===== src/rtl/axilregs_pkg.sv =====
// Register-block types shared by the AES-UART core: BRR layout and baud-generator constants.
// The fractional divider is enabled by defining AES_UART_BAUD_FRAC_EN.
package axilregs_pkg;

  localparam int MANT_W       = 12;
  localparam int FRAC_W       = 4;
  localparam int PHASE_W      = 4;
  localparam int OS_RATE      = 16;
  localparam int RX_MID_PHASE = 7;

  typedef struct packed {
    logic [15:0]       rsvd;
    logic [MANT_W-1:0] mantissa;
    logic [FRAC_W-1:0] fraction;
  } brr_reg_t;

  // Advance an oversample phase, wrapping after OS_RATE-1.
  function automatic logic [PHASE_W-1:0] phase_inc(input logic [PHASE_W-1:0] ph);
    logic [PHASE_W-1:0] nxt;
    if (ph == PHASE_W'(OS_RATE - 1)) begin
      nxt = {PHASE_W{1'b0}};
    end else begin
      nxt = ph + {{(PHASE_W-1){1'b0}}, 1'b1};
    end
    return nxt;
  endfunction

endpackage


===== src/rtl/uart_frac_div.sv =====
// Fractional baud divider: BRR shadow register, down-counter, fraction accumulator and os_tick.
// Accumulator exists only when AES_UART_BAUD_FRAC_EN is defined; otherwise periods are exactly mantissa.
module uart_frac_div
  import axilregs_pkg::*;
#(
  parameter int CNT_W = MANT_W
) (
  input  logic              clk,
  input  logic              rst,
  input  logic              en,
  input  logic [MANT_W-1:0] brr_mant,
  input  logic [FRAC_W-1:0] brr_frac,
  input  logic              brr_wr,
  output logic              tick,
  output logic              restart,
  output logic              os_tick,
  output logic              cfg_err
);

  localparam logic [CNT_W-1:0] ZERO_C = {CNT_W{1'b0}};
  localparam logic [CNT_W-1:0] ONE_C  = {{(CNT_W-1){1'b0}}, 1'b1};

  logic             en_d_r;
  logic [CNT_W-1:0] mant_r;
  logic [CNT_W-1:0] mant_nxt_s;
  logic [CNT_W-1:0] cnt_r;
  logic [CNT_W-1:0] cnt_nxt_s;
  logic             latch_s;
  logic             active_s;
  logic             tick_s;
  logic             carry_s;
  logic             cfg_err_nxt_s;
  logic             os_tick_r;
  logic             cfg_err_r;

  // A BRR write or an enable rising edge both reload the shadow and restart the divider.
  assign latch_s    = brr_wr | (en & ~en_d_r);
  assign mant_nxt_s = latch_s ? CNT_W'(brr_mant) : mant_r;
  assign active_s   = en & (mant_r != ZERO_C);
  assign tick_s     = active_s & (cnt_r == ZERO_C) & ~latch_s;

`ifdef AES_UART_BAUD_FRAC_EN
  logic [FRAC_W-1:0] frac_r;
  logic [FRAC_W-1:0] frac_nxt_s;
  logic [FRAC_W-1:0] acc_r;
  logic [FRAC_W-1:0] acc_nxt_s;
  logic [FRAC_W:0]   sum_s;

  // Fraction shadow and accumulator; the carry stretches one period by a clock.
  always_comb begin
    sum_s      = {1'b0, acc_r} + {1'b0, frac_r};
    carry_s    = 1'b0;
    frac_nxt_s = frac_r;
    acc_nxt_s  = acc_r;
    if (latch_s) begin
      frac_nxt_s = brr_frac;
      acc_nxt_s  = {FRAC_W{1'b0}};
    end else if (!en) begin
      acc_nxt_s  = {FRAC_W{1'b0}};
    end else if (tick_s) begin
      carry_s    = sum_s[FRAC_W];
      acc_nxt_s  = sum_s[FRAC_W-1:0];
    end else begin
      acc_nxt_s  = acc_r;
    end
  end

  // Fraction state registers.
  always_ff @(posedge clk or posedge rst) begin
    if (rst) begin
      frac_r <= {FRAC_W{1'b0}};
      acc_r  <= {FRAC_W{1'b0}};
    end else begin
      frac_r <= frac_nxt_s;
      acc_r  <= acc_nxt_s;
    end
  end
`else
  logic [FRAC_W-1:0] frac_unused_s;
  assign frac_unused_s = brr_frac;
  assign carry_s       = 1'b0;
`endif

  // Counter next state: restart and disabled both park it at mantissa-1.
  always_comb begin
    cnt_nxt_s = cnt_r;
    if (latch_s) begin
      cnt_nxt_s = mant_nxt_s - ONE_C;
    end else if (!en) begin
      cnt_nxt_s = mant_r - ONE_C;
    end else if (tick_s) begin
      cnt_nxt_s = mant_r - ONE_C + {{(CNT_W-1){1'b0}}, carry_s};
    end else if (active_s) begin
      cnt_nxt_s = cnt_r - ONE_C;
    end else begin
      cnt_nxt_s = cnt_r;
    end
    cfg_err_nxt_s = en & (mant_nxt_s == ZERO_C);
  end

  // Divider state and registered outputs.
  always_ff @(posedge clk or posedge rst) begin
    if (rst) begin
      en_d_r    <= 1'b0;
      mant_r    <= ZERO_C;
      cnt_r     <= ZERO_C;
      os_tick_r <= 1'b0;
      cfg_err_r <= 1'b0;
    end else begin
      en_d_r    <= en;
      mant_r    <= mant_nxt_s;
      cnt_r     <= cnt_nxt_s;
      os_tick_r <= tick_s;
      cfg_err_r <= cfg_err_nxt_s;
    end
  end

  assign tick    = tick_s;
  assign restart = latch_s;
  assign os_tick = os_tick_r;
  assign cfg_err = cfg_err_r;

endmodule


===== src/rtl/aes_uart_baudgen.sv =====
// AES-UART baud generator top: fractional divider plus TX/RX oversample phase counters and tick decode.
// Optional fractional divide is built when AES_UART_BAUD_FRAC_EN is defined.
module aes_uart_baudgen
  import axilregs_pkg::*;
#(
  parameter int CNT_W = 12
) (
  input  logic               clk,
  input  logic               rst,
  input  logic               en,
  input  brr_reg_t           brr,
  input  logic               brr_wr,
  input  logic               rx_sync,
  output logic               os_tick,
  output logic               tx_bit_tick,
  output logic               rx_sample_tick,
  output logic [PHASE_W-1:0] rx_os_phase,
  output logic               cfg_err
);

  logic               tick_s;
  logic               restart_s;
  logic [PHASE_W-1:0] tx_phase_r;
  logic [PHASE_W-1:0] tx_phase_nxt_s;
  logic [PHASE_W-1:0] rx_phase_r;
  logic [PHASE_W-1:0] rx_phase_nxt_s;
  logic               tx_bit_tick_nxt_s;
  logic               rx_sample_tick_nxt_s;
  logic               tx_bit_tick_r;
  logic               rx_sample_tick_r;
  logic [15:0]        rsvd_unused_s;

  assign rsvd_unused_s = brr.rsvd;

  uart_frac_div #(
    .CNT_W (CNT_W)
  ) u_div (
    .clk      (clk),
    .rst      (rst),
    .en       (en),
    .brr_mant (brr.mantissa),
    .brr_frac (brr.fraction),
    .brr_wr   (brr_wr),
    .tick     (tick_s),
    .restart  (restart_s),
    .os_tick  (os_tick),
    .cfg_err  (cfg_err)
  );

  // Phase counters; rx_sync realigns only the RX phase and wins over a coincident tick.
  always_comb begin
    tx_phase_nxt_s = tx_phase_r;
    rx_phase_nxt_s = rx_phase_r;
    if (restart_s || !en) begin
      tx_phase_nxt_s = {PHASE_W{1'b0}};
      rx_phase_nxt_s = {PHASE_W{1'b0}};
    end else begin
      if (tick_s) begin
        tx_phase_nxt_s = phase_inc(tx_phase_r);
      end else begin
        tx_phase_nxt_s = tx_phase_r;
      end
      if (rx_sync) begin
        rx_phase_nxt_s = {PHASE_W{1'b0}};
      end else if (tick_s) begin
        rx_phase_nxt_s = phase_inc(rx_phase_r);
      end else begin
        rx_phase_nxt_s = rx_phase_r;
      end
    end
    tx_bit_tick_nxt_s    = tick_s & (tx_phase_r == PHASE_W'(OS_RATE - 1));
    rx_sample_tick_nxt_s = tick_s & ~rx_sync & (rx_phase_r == PHASE_W'(RX_MID_PHASE));
  end

  // Phase registers and decoded tick outputs, aligned with os_tick.
  always_ff @(posedge clk or posedge rst) begin
    if (rst) begin
      tx_phase_r       <= {PHASE_W{1'b0}};
      rx_phase_r       <= {PHASE_W{1'b0}};
      tx_bit_tick_r    <= 1'b0;
      rx_sample_tick_r <= 1'b0;
    end else begin
      tx_phase_r       <= tx_phase_nxt_s;
      rx_phase_r       <= rx_phase_nxt_s;
      tx_bit_tick_r    <= tx_bit_tick_nxt_s;
      rx_sample_tick_r <= rx_sample_tick_nxt_s;
    end
  end

  assign tx_bit_tick    = tx_bit_tick_r;
  assign rx_sample_tick = rx_sample_tick_r;
  assign rx_os_phase    = rx_phase_r;

endmodule


===== config.mk =====
export PLATFORM = asap7
export DESIGN_NAME = aes_uart_baudgen
export DESIGN_NICKNAME = d
export VERILOG_FILES = /design/src/rtl/axilregs_pkg.sv /design/src/rtl/uart_frac_div.sv /design/src/rtl/aes_uart_baudgen.sv
export SDC_FILE = /design/constraint.sdc
export NUM_CORES = 1
export LEC_CHECK = 0
export CORE_MARGIN = 1.5
export CORE_UTILIZATION = 35
export CORNER = BC
export CTS_CLUSTER_SIZE = 16
export DETAILED_ROUTE_END_ITERATION = 16
export DONT_BUFFER_PORTS = 1
export PLACE_DENSITY = 0.52
export SYNTH_ARGS = -nofsm -noshare
export SYNTH_HDL_FRONTEND = slang
export SYNTH_SLANG_ARGS = --single-unit

===== constraint.sdc =====
# times in ps, capacitances in fF
create_clock -name clk -period 240 [get_ports clk]
set_clock_uncertainty 15 [all_clocks]
set_input_delay 48 -clock clk [delete_from_list [all_inputs] [get_ports clk]]
set_output_delay 48 -clock clk [all_outputs]
set_load 0.5 [all_outputs]

==> results of run 1 <==
[path summary, 6_finish.rpt]
check                                                  end  slack, ps  depth (start not counted)
worst max register to register   tx_phase_r[2]$_DFFE_PP0P_          3                          6
worst max-delay path             tx_phase_r[2]$_DFFE_PP0P_          3                          6
max in group asynchronous        u_div.mant_r[4]$_DFF_PP0_        184                          2
min in group asynchronous          u_div.os_tick$_DFF_PP0_          6                          2
worst min-delay path            u_div.mant_r[10]$_DFF_PP0_          4                          3
worst min register to register    rx_sample_tick$_DFF_PP0_         33                          1
[timing repair]
| item | 4_1_cts | 5_1_grt |
|---|---|---|
| pin swaps | 1 | 15 |
| hold buffers | 15 | 6 |
| endpoints found under the setup margin | 2 | 15 |
| resized for setup | 0 | 6 |
| setup buffers | 2 | 11 |
| gates cloned | 0 | 3 |
| hold endpoints to repair | 14 | 6 |
[cell usage in the layout (no fill, tap or decap), types with 2 or more instances in the layout]
cell	synthesis	routed
BUFx3_ASAP7_75t_R	3	48
DFFASRHQNx1_ASAP7_75t_R	37	37
TIEHIx1_ASAP7_75t_R	1	37
BUFx2_ASAP7_75t_R	5	27
INVx1_ASAP7_75t_R	20	20
XNOR2x2_ASAP7_75t_R	18	18
AND2x2_ASAP7_75t_R	17	16
AO21x1_ASAP7_75t_R	15	16
NAND2x1_ASAP7_75t_R	16	14
OA21x2_ASAP7_75t_R	13	13
XOR2x2_ASAP7_75t_R	12	12
NOR2x1_ASAP7_75t_R	12	12
AND3x1_ASAP7_75t_R	11	11
OAI21x1_ASAP7_75t_R	11	11
OR2x2_ASAP7_75t_R	9	9
OR3x1_ASAP7_75t_R	8	8
AND4x1_ASAP7_75t_R	7	7
OA211x2_ASAP7_75t_R	5	5
AOI211x1_ASAP7_75t_R	5	5
BUFx6f_ASAP7_75t_R	5	5
AOI22x1_ASAP7_75t_R	3	3
AO221x2_ASAP7_75t_R	3	3
AO221x1_ASAP7_75t_R	3	3
AOI21x1_ASAP7_75t_R	2	2
AO21x2_ASAP7_75t_R	2	2
AND5x2_ASAP7_75t_R	1	2
OA31x2_ASAP7_75t_R	1	2
NAND2x2_ASAP7_75t_R	0	2
AO211x2_ASAP7_75t_R	1	2
OR4x1_ASAP7_75t_R	2	2
NOR3x1_ASAP7_75t_R	2	2
[per-layer routing]
layer | GRT usage, % | up-vias | part of all wire [%]
M7 | 0 | - | 0
M6 | 0 | 0 | 0
M5 | 1.66 | 0 | 2.6
M4 | 1.61 | 15 | 5.3
M3 | 9.58 | 76 | 48
M2 | 12.0 | 1558 | 44
M1 | - | 1067 | -
[power groups by stage]
stage	sequential [mW]	combinational (mW)	clock [mW]
after floorplan	0.214	0.143	0
after global placement	0.206	0.187	0
after detailed placement	0.206	0.187	0
after CTS	0.201	0.195	0.139
after global routing	0.202	0.215	0.148
final	0.201	0.206	0.137
[final cells by class]
cell class                 instances  area, µm²  share of cell area (%)
multi-input combinational        189       22.2                    46.2
tie                               37       1.62                    3.36
timing repair buffer              74       6.46                    13.4
inverter                          20      0.875                    1.82
clock buffer                       7      0.612                    1.27
clock inverter                     1     0.0729                   0.152
sequential                        37       14.0                    29.2
tap                               76       2.22                    4.61
[state kept, by name, summed over array words and instances (netlist names), 4 cells and up]
register and cells:
tx_phase_r 4, u_div.mant_r 12, rx_os_phase 4, u_div.cnt_r 12
[through the flow]
step | total power, mW | setup TNS (ps)
finish | 0.544 | 0
global route | 0.565 | -11.8
CTS | 0.535 | 0
detailed placement | 0.393 | -1.26
global placement | 0.393 | 0
floorplan | 0.357 | -15.4
[logic make-up after synthesis]
logic type,Yosys count,synth area share [%]
other,1,0.116
DFF,37,37.2
and+or+nand+nor,88,21.9
buffers and inverters,34,6.22
AOI/OAI and AO/OA,67,21.4
xor gates and xnor gates,31,13.2
[tightest hold or removal path, stage by stage]
cell and delay (ps):
BUFx2_ASAP7_75t_R 11, NAND2x1_ASAP7_75t_R 9, OAI21x1_ASAP7_75t_R 7
==> flow_summary.rst, run 1 <==
.. list-table::
   :header-rows: 1

   * - Metric
     - Value
   * - Tcrit/Tclk final
     - 98.9%
   * - Wire length on M2
     - 341 µm
   * - Setup-violating endpoint count in the final report
     - 0
   * - Fraction of post-synthesis cell area in the top cell type by area
     - 37.2%
   * - Layout filler cell count
     - 559
   * - Start point of the critical path
     - u_div.en_d_r$_DFF_PP0_
   * - Startpoint of the worst hold path
     - brr[14]
   * - Number of cells in the design after placement
     - 397
   * - Fraction of final layout cells sized beyond drive strength 1
     - 46.6%
   * - Power density cells
     - 11,300 nW/µm²
   * - Die Footprint
     - 179 µm²
   * - Total vias in the final route
     - 2,716
   * - Number of global-route vias before repair
     - 2,491
   * - Number of hold-slack violations in the final timing report
     - 0
   * - Slowest CP cell
     - DFFASRHQNx1_ASAP7_75t_R
   * - Lkg Pwr
     - 26.1 nW
   * - Post-Synthesis Cells
     - 258
   * - Final instance count without filler cells
     - 441
   * - Clock latency on the worst-skew pair
     - 41 ps
   * - Sequential share of power
     - 37.0%
   * - Kind of cell adding the most delay to the critical path
     - simple AND/OR/NAND/NOR gates
   * - Post-synth ARST share
     - 100%
   * - Synthesis-to-layout area growth
     - 27.4%
   * - Top cells by area in the synthesized netlist
     - DFFASRHQNx1_ASAP7_75t_R 37%, XNOR2x2_ASAP7_75t_R 7.6%, XOR2x2_ASAP7_75t_R 5.1%, AND2x2_ASAP7_75t_R 3.9%, NAND2x1_ASAP7_75t_R 3.7%
   * - Sum of M4 wire segment lengths after detailed routing
     - 41 µm
   * - Y dimension of the die
     - 13.4 µm
   * - CTS tree
     - done
   * - Most instantiated library cell after synthesis
     - DFFASRHQNx1_ASAP7_75t_R
   * - Worst-case hold slack
     - 4.13 ps
   * - Cell chosen for the clock root
     - BUFx2_ASAP7_75t_R
   * - Cells along the critical path
     - AO21x2 -> OR5x1 -> OR3x1 -> OR3x1 -> XOR2x2 -> AND2x2
   * - Largest net degree at the start of global routing
     - 38
   * - Buffers & Inverters on Critical Path
     - 0
   * - Clk network pwr share
     - 25.2%
   * - Worst min-delay path class
     - in2reg
   * - Width of the die
     - 13.4 µm
   * - CP required
     - 252 ps
   * - Data arrival time of the worst path
     - 249 ps
   * - Max clock buf depth
     - 2
   * - Per-cell via count in the routed design
     - 6.16
   * - Result of the run
     - complete, no violations
   * - Share of the core filled with cells
     - 45.2%
   * - Critical setup path kind
     - reg2reg
   * - Yosys top cell by area
     - DFFASRHQNx1_ASAP7_75t_R
   * - Global-route wire length before repair
     - 1170 µm
   * - Switching share of power
     - 34.5%
   * - Cell internal power dissipation
     - 356 µW
   * - Post-detail-place hpwl
     - 551 µm
   * - M3 WL
     - 370 µm
   * - Register area share after synthesis
     - 37.2%
   * - Initial core utilization
     - 35.5%
   * - Routability congestion estimate from global placement
     - 0.534
   * - Unrepaired setup endpoints after global routing
     - yes
   * - Combinational share of power
     - 37.8%
   * - Mean routed wirelength per cell
     - 1.75 µm
   * - Least setup slack across all paths after layout
     - 2.74 ps
   * - Number of placed I/O pins
     - 45
   * - Worst-path clk slew
     - 29 ps
   * - Synth Register Bits
     - 37
   * - Synth unique cells
     - 38
   * - Area of the mapped netlist
     - 37.7 µm²
   * - Number of sinks on the clock net
     - 37
   * - Routed WL
     - 773 µm
   * - Total Nets Final
     - 401
   * - DP Worst Slack
     - -1.26 ps
   * - CP max stage delay
     - 51 ps
   * - Upper clock frequency limit
     - 4.21 GHz
   * - Sw Pwr
     - 187 µW
   * - Post-layout instance area
     - 48.1 µm²
   * - Number of violations of the max-capacitance limit
     - 0
   * - Drt first-iter violations
     - 36
   * - Top post-synthesis cells by count
     - 37 x DFFASRHQNx1_ASAP7_75t_R, 20 x INVx1_ASAP7_75t_R, 18 x XNOR2x2_ASAP7_75t_R
   * - Overall fraction of global-route tracks in use
     - 5.09%
   * - Worst-Margin Slew
     - 85.5 ps
   * - Top_reg_cell synth
     - DFFASRHQNx1_ASAP7_75t_R
   * - Average cell area after synthesis
     - 0.146 µm²
   * - Beginning of the worst register-to-register path
     - u_div.en_d_r$_DFF_PP0_
   * - Number of synthesis warnings
     - 1
   * - H-tree Lvls
     - 2
   * - Post-layout min period
     - 237 ps
   * - Port Buffer Count
     - 0
   * - Type of destination of the critical path
     - flop
   * - Number of core rows
     - 38
   * - Post-route ant nets
     - 0
   * - Slew Limit Fails
     - 0
   * - Number of optimization iterations in the first detailed-route pass
     - 3
   * - Placed cell areas
     - 44.0 µm²
   * - Max rail drop VDD
     - 3.15 mV
   * - Most Frequent Cell on Critical Path
     - OR3x1_ASAP7_75t_R
   * - Critical path peak fanout
     - 3
   * - Diode count
     - 0
   * - TritonCTS buffer count
     - 5
   * - Max-slew headroom at the worst pin
     - 73.3%
   * - Core Footprint
     - 106 µm²
   * - Startpoint type of the worst setup path
     - flop
   * - Total overflow reported by the global router
     - 0
   * - Residual DRC count
     - 0
(Power assumes the default switching activity.)
==> run 2: changes to the inputs <==
PLACE_DENSITY = 0.62   (was 0.52)
==> flow_summary.rst, run 2 (synthesized netlist as in run 1, its figures left out) <==
.. list-table::
   :header-rows: 1

   * - Metric
     - Value
   * - Number of stages on the worst hold path
     - 2
   * - Beginning of the worst register-to-register path
     - u_div.en_d_r$_DFF_PP0_
   * - Slew Limit Fails
     - 0
   * - Number of optimization iterations in the first detailed-route pass
     - 2
   * - Buffers & Inverters on Critical Path
     - 1
   * - Worst r2r path cells
     - 7
   * - Y dimension of the die
     - 13.4 µm
   * - Startpoint of the worst hold path
     - brr[13]
   * - CP required
     - 252 ps
   * - Number of global-route vias before repair
     - 2,526
   * - Layout filler cell count
     - 554
   * - Wire length on M2
     - 302 µm
   * - Synthesis-to-layout area growth
     - 21.8%
   * - Global-route wire length before repair
     - 1170 µm
   * - Switching share of power
     - 34.4%
   * - CTS tree
     - done
   * - Kind of cell adding the most delay to the critical path
     - simple AND/OR/NAND/NOR gates
   * - Initial core utilization
     - 35.5%
   * - TritonCTS buffer count
     - 5
   * - Sequential share of power
     - 39.2%
   * - Die Footprint
     - 179 µm²
   * - Sum of M4 wire segment lengths after detailed routing
     - 54 µm
   * - Power density cells
     - 11,200 nW/µm²
   * - Clk network pwr share
     - 23.3%
   * - Drt first-iter violations
     - 58
   * - Cell internal power dissipation
     - 338 µW
   * - Most common cell after layout, fill and taps aside
     - BUFx3_ASAP7_75t_R
   * - Type of destination of the critical path
     - flop
   * - Cells along the critical path
     - AO21x2 -> OR5x1 -> OR3x1 -> BUFx6f -> NOR3x1 -> XNOR2x2 -> AND2x2
   * - Setup slack of the most critical reg-to-reg path
     - 6 ps
   * - Worst-Margin Slew
     - 96.8 ps
   * - Residual DRC count
     - 0
   * - Number of sinks on the clock net
     - 37
   * - Critical path peak fanout
     - 9
   * - Slowest CP cell
     - DFFASRHQNx1_ASAP7_75t_R
   * - RR Endpoint
     - rx_os_phase[3]$_DFFE_PP0P_
   * - Tot Pwr
     - 516 µW
   * - Worst-path clk slew
     - 25 ps
   * - Number of violations of the max-capacitance limit
     - 0
   * - Routability congestion estimate from global placement
     - 0.553
   * - Total Nets Final
     - 382
   * - Tcrit/Tclk final
     - 97.5%
   * - Worst min-delay path class
     - in2reg
   * - Post-layout min period
     - 234 ps
   * - CP max stage delay
     - 46 ps
   * - Startpoint type of the worst setup path
     - flop
   * - Max-slew headroom at the worst pin
     - 69.7%
   * - Worst Hold Path EP
     - u_div.mant_r[9]$_DFF_PP0_
   * - Max rail drop VDD
     - 2.99 mV
   * - H-tree Lvls
     - 2
   * - Mean routed wirelength per cell
     - 1.69 µm
   * - Share of the core filled with cells
     - 43.2%
   * - Critical setup path kind
     - reg2reg
   * - Port Buffer Count
     - 0
   * - Clock latency on the worst-skew pair
     - 39 ps
   * - M3 WL
     - 340 µm
   * - Result of the run
     - complete, no violations
   * - Width of the die
     - 13.4 µm
   * - Total vias in the final route
     - 2,607
   * - Diode count
     - 0
   * - Routed WL
     - 713 µm
   * - Combinational share of power
     - 37.5%
   * - Number of core rows
     - 38
   * - Sw Pwr
     - 177 µW
   * - Total overflow reported by the global router
     - 0
   * - Fraction of final layout cells sized beyond drive strength 1
     - 43.4%
   * - Cell chosen for the clock root
     - BUFx2_ASAP7_75t_R
   * - Number of placed I/O pins
     - 45
   * - Post-route ant nets
     - 0
   * - Lkg Pwr
     - 24.1 nW
   * - Setup-violating endpoint count in the final report
     - 0
   * - Leading cell types in the layout, fill and taps excluded
     - 40 x BUFx3_ASAP7_75t_R, 37 x DFFASRHQNx1_ASAP7_75t_R, 37 x TIEHIx1_ASAP7_75t_R, 23 x BUFx2_ASAP7_75t_R, 20 x INVx1_ASAP7_75t_R
   * - Post-detail-place hpwl
     - 538 µm
   * - Data arrival time of the worst path
     - 246 ps
   * - Largest net degree at the start of global routing
     - 38
   * - Upper clock frequency limit
     - 4.27 GHz
   * - Number of hold-slack violations in the final timing report
     - 0
   * - Per-cell via count in the routed design
     - 6.18
   * - Largest registers ranked by flip-flop count
     - u_div.cnt_r x12, u_div.mant_r x12
   * - Overall fraction of global-route tracks in use
     - 4.94%
   * - Core Footprint
     - 106 µm²
   * - Max clock buf depth
     - 2
[run 2: cell count changes in the layout (fill, tap and decap cells not counted), sizes merged]
cell   change
AO21       -1
INV        -1
AO211      -1
OA31       -1
BUF       -15
[run 2: power by group through the flow]
stage / Sequential, mW / Combinational (mW) / Clock (mW)
after floorplan: 0.214 / 0.143 / 0
after detailed placement: 0.207 / 0.184 / 0
final: 0.202 / 0.193 / 0.120
after CTS: 0.202 / 0.190 / 0.124
after global routing: 0.203 / 0.202 / 0.131
after global placement: 0.207 / 0.183 / 0
[run 2: stage by stage]
stage	setup WS (ps)	area [µm²]	TNS [ps]	cells	hold slack, ps
after floorplan	-9.10	39.6	-15.4	294	23.0
after global placement	2.38	43.7	0	394	24.1
final	6.02	46.0	0	422	3.81
after CTS	2.06	45.4	0	416	0.789
after global routing	-0.00946	46.0	-0.00946	422	0.414
after detailed placement	1.61	43.7	0	394	23.9
[run 2: area by class of cell]
type / count / area (µm²) / area share, %
clock buffers: 8 / 0.583 / 1.27
multi-input cells: 186 / 21.6 / 47.0
well taps: 76 / 2.22 / 4.82
tie cells: 37 / 1.62 / 3.52
inverters: 20 / 0.875 / 1.90
flip-flops and latches: 37 / 14.0 / 30.5
repair buffers: 58 / 5.03 / 10.9
[run 2: timing repair]
| item | in CTS | in global routing |
|---|---|---|
| hold buffers | 14 | 1 |
| resized for setup | 1 | 1 |
| pin swaps | 0 | 7 |
| hold endpoints to repair | 13 | 1 |
| setup buffers | 0 | 5 |
| setup endpoints to repair | 1 | 12 |
[run 2: metal layers]
metal  part of all wire, %  up-vias  track usage [%]
M7                       0        -                0
M3                      48      100             9.67
M6                       0        0                0
M5                     2.1        0             1.11
M1                       -     1022                -
M4                     7.6       14             1.74
M2                      42     1471             11.5
[run 2: how the worst max path moves through the flow]
stage | startpoint | end | slack [ps] | cells after the start
2_1_floorplan | brr_wr | tx_phase_r[2]$_DFFE_PP0P_ | -9 | 8
5_1_grt | u_div.en_d_r$_DFF_PP0_ | rx_os_phase[3]$_DFFE_PP0P_ | -0.009 | 7
3_3_place_gp | brr_wr | u_div.cnt_r[2]$_DFFE_PP0P_ | 2 | 7
3_5_place_dp | brr_wr | rx_os_phase[3]$_DFFE_PP0P_ | 2 | 7
6_report | u_div.en_d_r$_DFF_PP0_ | rx_os_phase[3]$_DFFE_PP0P_ | 6 | 7
4_1_cts | u_div.en_d_r$_DFF_PP0_ | rx_os_phase[3]$_DFFE_PP0P_ | 2 | 7
==> run 3: changes to the inputs <==
SYNTH_HIERARCHICAL = 1   (was unset)
SYNTH_MINIMUM_KEEP_SIZE = 0   (was unset)
==> flow_summary.rst, run 3 <==
.. list-table::
   :header-rows: 1

   * - Metric
     - Value
   * - Yosys top cell by area
     - DFFASRHQNx1_ASAP7_75t_R
   * - Unrepaired setup endpoints after global routing
     - no
   * - Width of the die
     - 13.7 µm
   * - Y dimension of the die
     - 13.7 µm
   * - Number of placed I/O pins
     - 45
   * - Overall fraction of global-route tracks in use
     - 5.35%
   * - Max clock buf depth
     - 2
   * - Lkg Pwr
     - 25.4 nW
   * - Tot Pwr
     - 603 µW
   * - Critical path peak fanout
     - 9
   * - Mean routed wirelength per cell
     - 1.88 µm
   * - Drt first-iter violations
     - 106
   * - Worst-Margin Slew
     - 95.2 ps
   * - Cell chosen for the clock root
     - BUFx4_ASAP7_75t_R
   * - Slew Limit Fails
     - 0
   * - Top cells by area in the synthesized netlist
     - DFFASRHQNx1_ASAP7_75t_R 35%, XNOR2x2_ASAP7_75t_R 6.8%, NAND2x1_ASAP7_75t_R 4.1%, AO21x1_ASAP7_75t_R 3.9%, AOI211x1_ASAP7_75t_R 3.9%
   * - Synth unique cells
     - 41
   * - Average cell area after synthesis
     - 0.146 µm²
   * - TritonCTS buffer count
     - 5
   * - Residual DRC count
     - 0
   * - Post-route ant nets
     - 0
   * - Postcts setup bufs
     - 0
   * - Synthesis-to-layout area growth
     - 20.7%
   * - Largest registers ranked by flip-flop count
     - u_div/cnt_r x12, u_div/mant_r x12
   * - Worst-path clk slew
     - 17 ps
   * - Fraction of final layout cells sized beyond drive strength 1
     - 39.0%
   * - Startpoint type of the worst setup path
     - flop
   * - H-tree Lvls
     - 2
   * - Layout filler cell count
     - 552
   * - Number of violations of the max-capacitance limit
     - 0
   * - Clock latency on the worst-skew pair
     - 42 ps
   * - Total vias in the final route
     - 2,850
   * - Largest net degree at the start of global routing
     - 18
   * - Port Buffer Count
     - 0
   * - Type of destination of the critical path
     - flop
   * - Max rail drop VDD
     - 3.84 mV
   * - Number of optimization iterations in the first detailed-route pass
     - 3
   * - Most instantiated library cell after synthesis
     - DFFASRHQNx1_ASAP7_75t_R
   * - Critical setup path kind
     - reg2reg
   * - Worst r2r path cells
     - 6
   * - Diode count
     - 0
   * - Global-route wire length before repair
     - 1320 µm
   * - Setup-violating endpoint count in the final report
     - 0
   * - Result of the run
     - complete, no violations
   * - Setup slack of the most critical reg-to-reg path
     - 8 ps
   * - Top_reg_cell synth
     - DFFASRHQNx1_ASAP7_75t_R
   * - Total overflow reported by the global router
     - 0
   * - Number of hold-slack violations in the final timing report
     - 0
   * - Fraction of post-synthesis cell area in the top cell type by area
     - 35.0%
   * - Tcrit/Tclk final
     - 96.5%
   * - Total Nets Final
     - 395
   * - Core Footprint
     - 112 µm²
   * - CP required
     - 254 ps
   * - Max-slew headroom at the worst pin
     - 70.3%
   * - Synth Register Bits
     - 37
   * - Routed WL
     - 822 µm
   * - Worst min-delay path class
     - in2async
   * - Final instance count without filler cells
     - 437
   * - Number of core rows
     - 39
   * - Power density cells
     - 12,500 nW/µm²
   * - Initial core utilization
     - 35.8%
   * - Per-cell via count in the routed design
     - 6.52
   * - Number of sinks on the clock net
     - 37
   * - Number of cells in the design after placement
     - 413
   * - Post-synth ARST share
     - 100%
   * - Post-detail-place hpwl
     - 623 µm
   * - Top post-synthesis cells by count
     - 37 x DFFASRHQNx1_ASAP7_75t_R, 21 x INVx1_ASAP7_75t_R, 19 x NAND2x1_ASAP7_75t_R
   * - Register area share after synthesis
     - 35.0%
   * - Leading cell types in the layout, fill and taps excluded
     - 37 x BUFx3_ASAP7_75t_R, 37 x DFFASRHQNx1_ASAP7_75t_R, 37 x TIEHIx1_ASAP7_75t_R, 21 x INVx1_ASAP7_75t_R, 19 x NAND2x1_ASAP7_75t_R
   * - Number of synthesis warnings
     - 33
   * - Post-Synthesis Cells
     - 275
   * - Die Footprint
     - 188 µm²
   * - Routability congestion estimate from global placement
     - 0.531
   * - CTS tree
     - done
   * - Area of the mapped netlist
     - 40.1 µm²
   * - Number of global-route vias before repair
     - 2,671
   * - Post-layout min period
     - 232 ps
   * - Data arrival time of the worst path
     - 246 ps
   * - Upper clock frequency limit
     - 4.32 GHz
run 3: worst max-delay path, stage by stage, from the launching register on:
cell                     delay, ps
DFFASRHQNx1_ASAP7_75t_R         45
AND4x2_ASAP7_75t_R              42
NAND2x1_ASAP7_75t_R             20
AO21x1_ASAP7_75t_R              29
OR3x1_ASAP7_75t_R               29
OA211x2_ASAP7_75t_R             25
AOI211x1_ASAP7_75t_R            11
run 3: repair_timing:
action / 4_1_cts / 5_1_grt
hold buffers: 16 / 0
endpoints found under the setup margin: 1 / 0
resized for setup: 1 / 0
hold endpoints to repair: 35 / 0
run 3: cell families (layout without fill, tap and decap cells):
| group | Yosys count | in the layout | share of synthesized area [%] |
|---|---|---|---|
| and+or+nand+nor | 92 | 92 | 22.5 |
| AOI/OAI and AO/OA | 76 | 76 | 24.6 |
| buffers and inverters | 43 | 92 | 7.68 |
| DFF | 37 | 37 | 35.0 |
| xor gates and xnor gates | 25 | 25 | 10.0 |
| other | 2 | 37 | 0.218 |
run 3: final timing paths:
| kind | start | to |
|---|---|---|
| worst max-delay path | u_div/mant_r[2]$_DFF_PP0_ | u_div/cnt_r[10]$_DFFE_PP0P_ |
| worst min-delay path | rst | rx_sample_tick$_DFF_PP0_ |
| worst max register to register | u_div/mant_r[2]$_DFF_PP0_ | u_div/cnt_r[10]$_DFFE_PP0P_ |
| worst min register to register | tx_phase_r[3]$_DFFE_PP0P_ | tx_bit_tick$_DFF_PP0_ |
| max in group asynchronous | rst | u_div/mant_r[1]$_DFF_PP0_ |
| min in group clk | brr[6] | u_div/mant_r[2]$_DFF_PP0_ |
run 3: metal layers:
metal  GRT usage, %  wire length (µm)
M7                0                 0
M6                0                 0
M3             10.8               408
M2             11.5               316
M5             1.84                27
M4             1.83                69
run 3: power breakdown:
part           switching (mW)  internal (mW)  total (mW)
logic                  0.0961          0.108       0.204
registers              0.0122          0.190       0.202
clock network          0.0822          0.115       0.197
run 3: layout make-up:
class / count / area (µm²) / area share (%)
tie cells: 37 / 1.62 / 3.35
inverters: 26 / 1.25 / 2.59
well taps: 78 / 2.27 / 4.70
repair buffers: 58 / 5.13 / 10.6
multi-input cells: 193 / 22.9 / 47.5
flip-flops and latches: 37 / 14.0 / 29.0
clock buffers: 8 / 1.09 / 2.26
run 3: stage by stage:
stage          cell area (µm²)  util, %  hold WS [ps]  setup TNS (ps)  setup WS (ps)
6_report                  48.3     43.2          2.80               0           8.40
3_3_place_gp              46.1     41.1          23.8               0           2.54
5_1_grt                   48.3     43.2          2.27               0           1.70
4_1_cts                   48.3     43.2          1.94               0           8.79
3_5_place_dp              46.1     41.1          23.9        -0.00548       -0.00548
2_1_floorplan             42.0        -          23.0          -0.740         -0.740
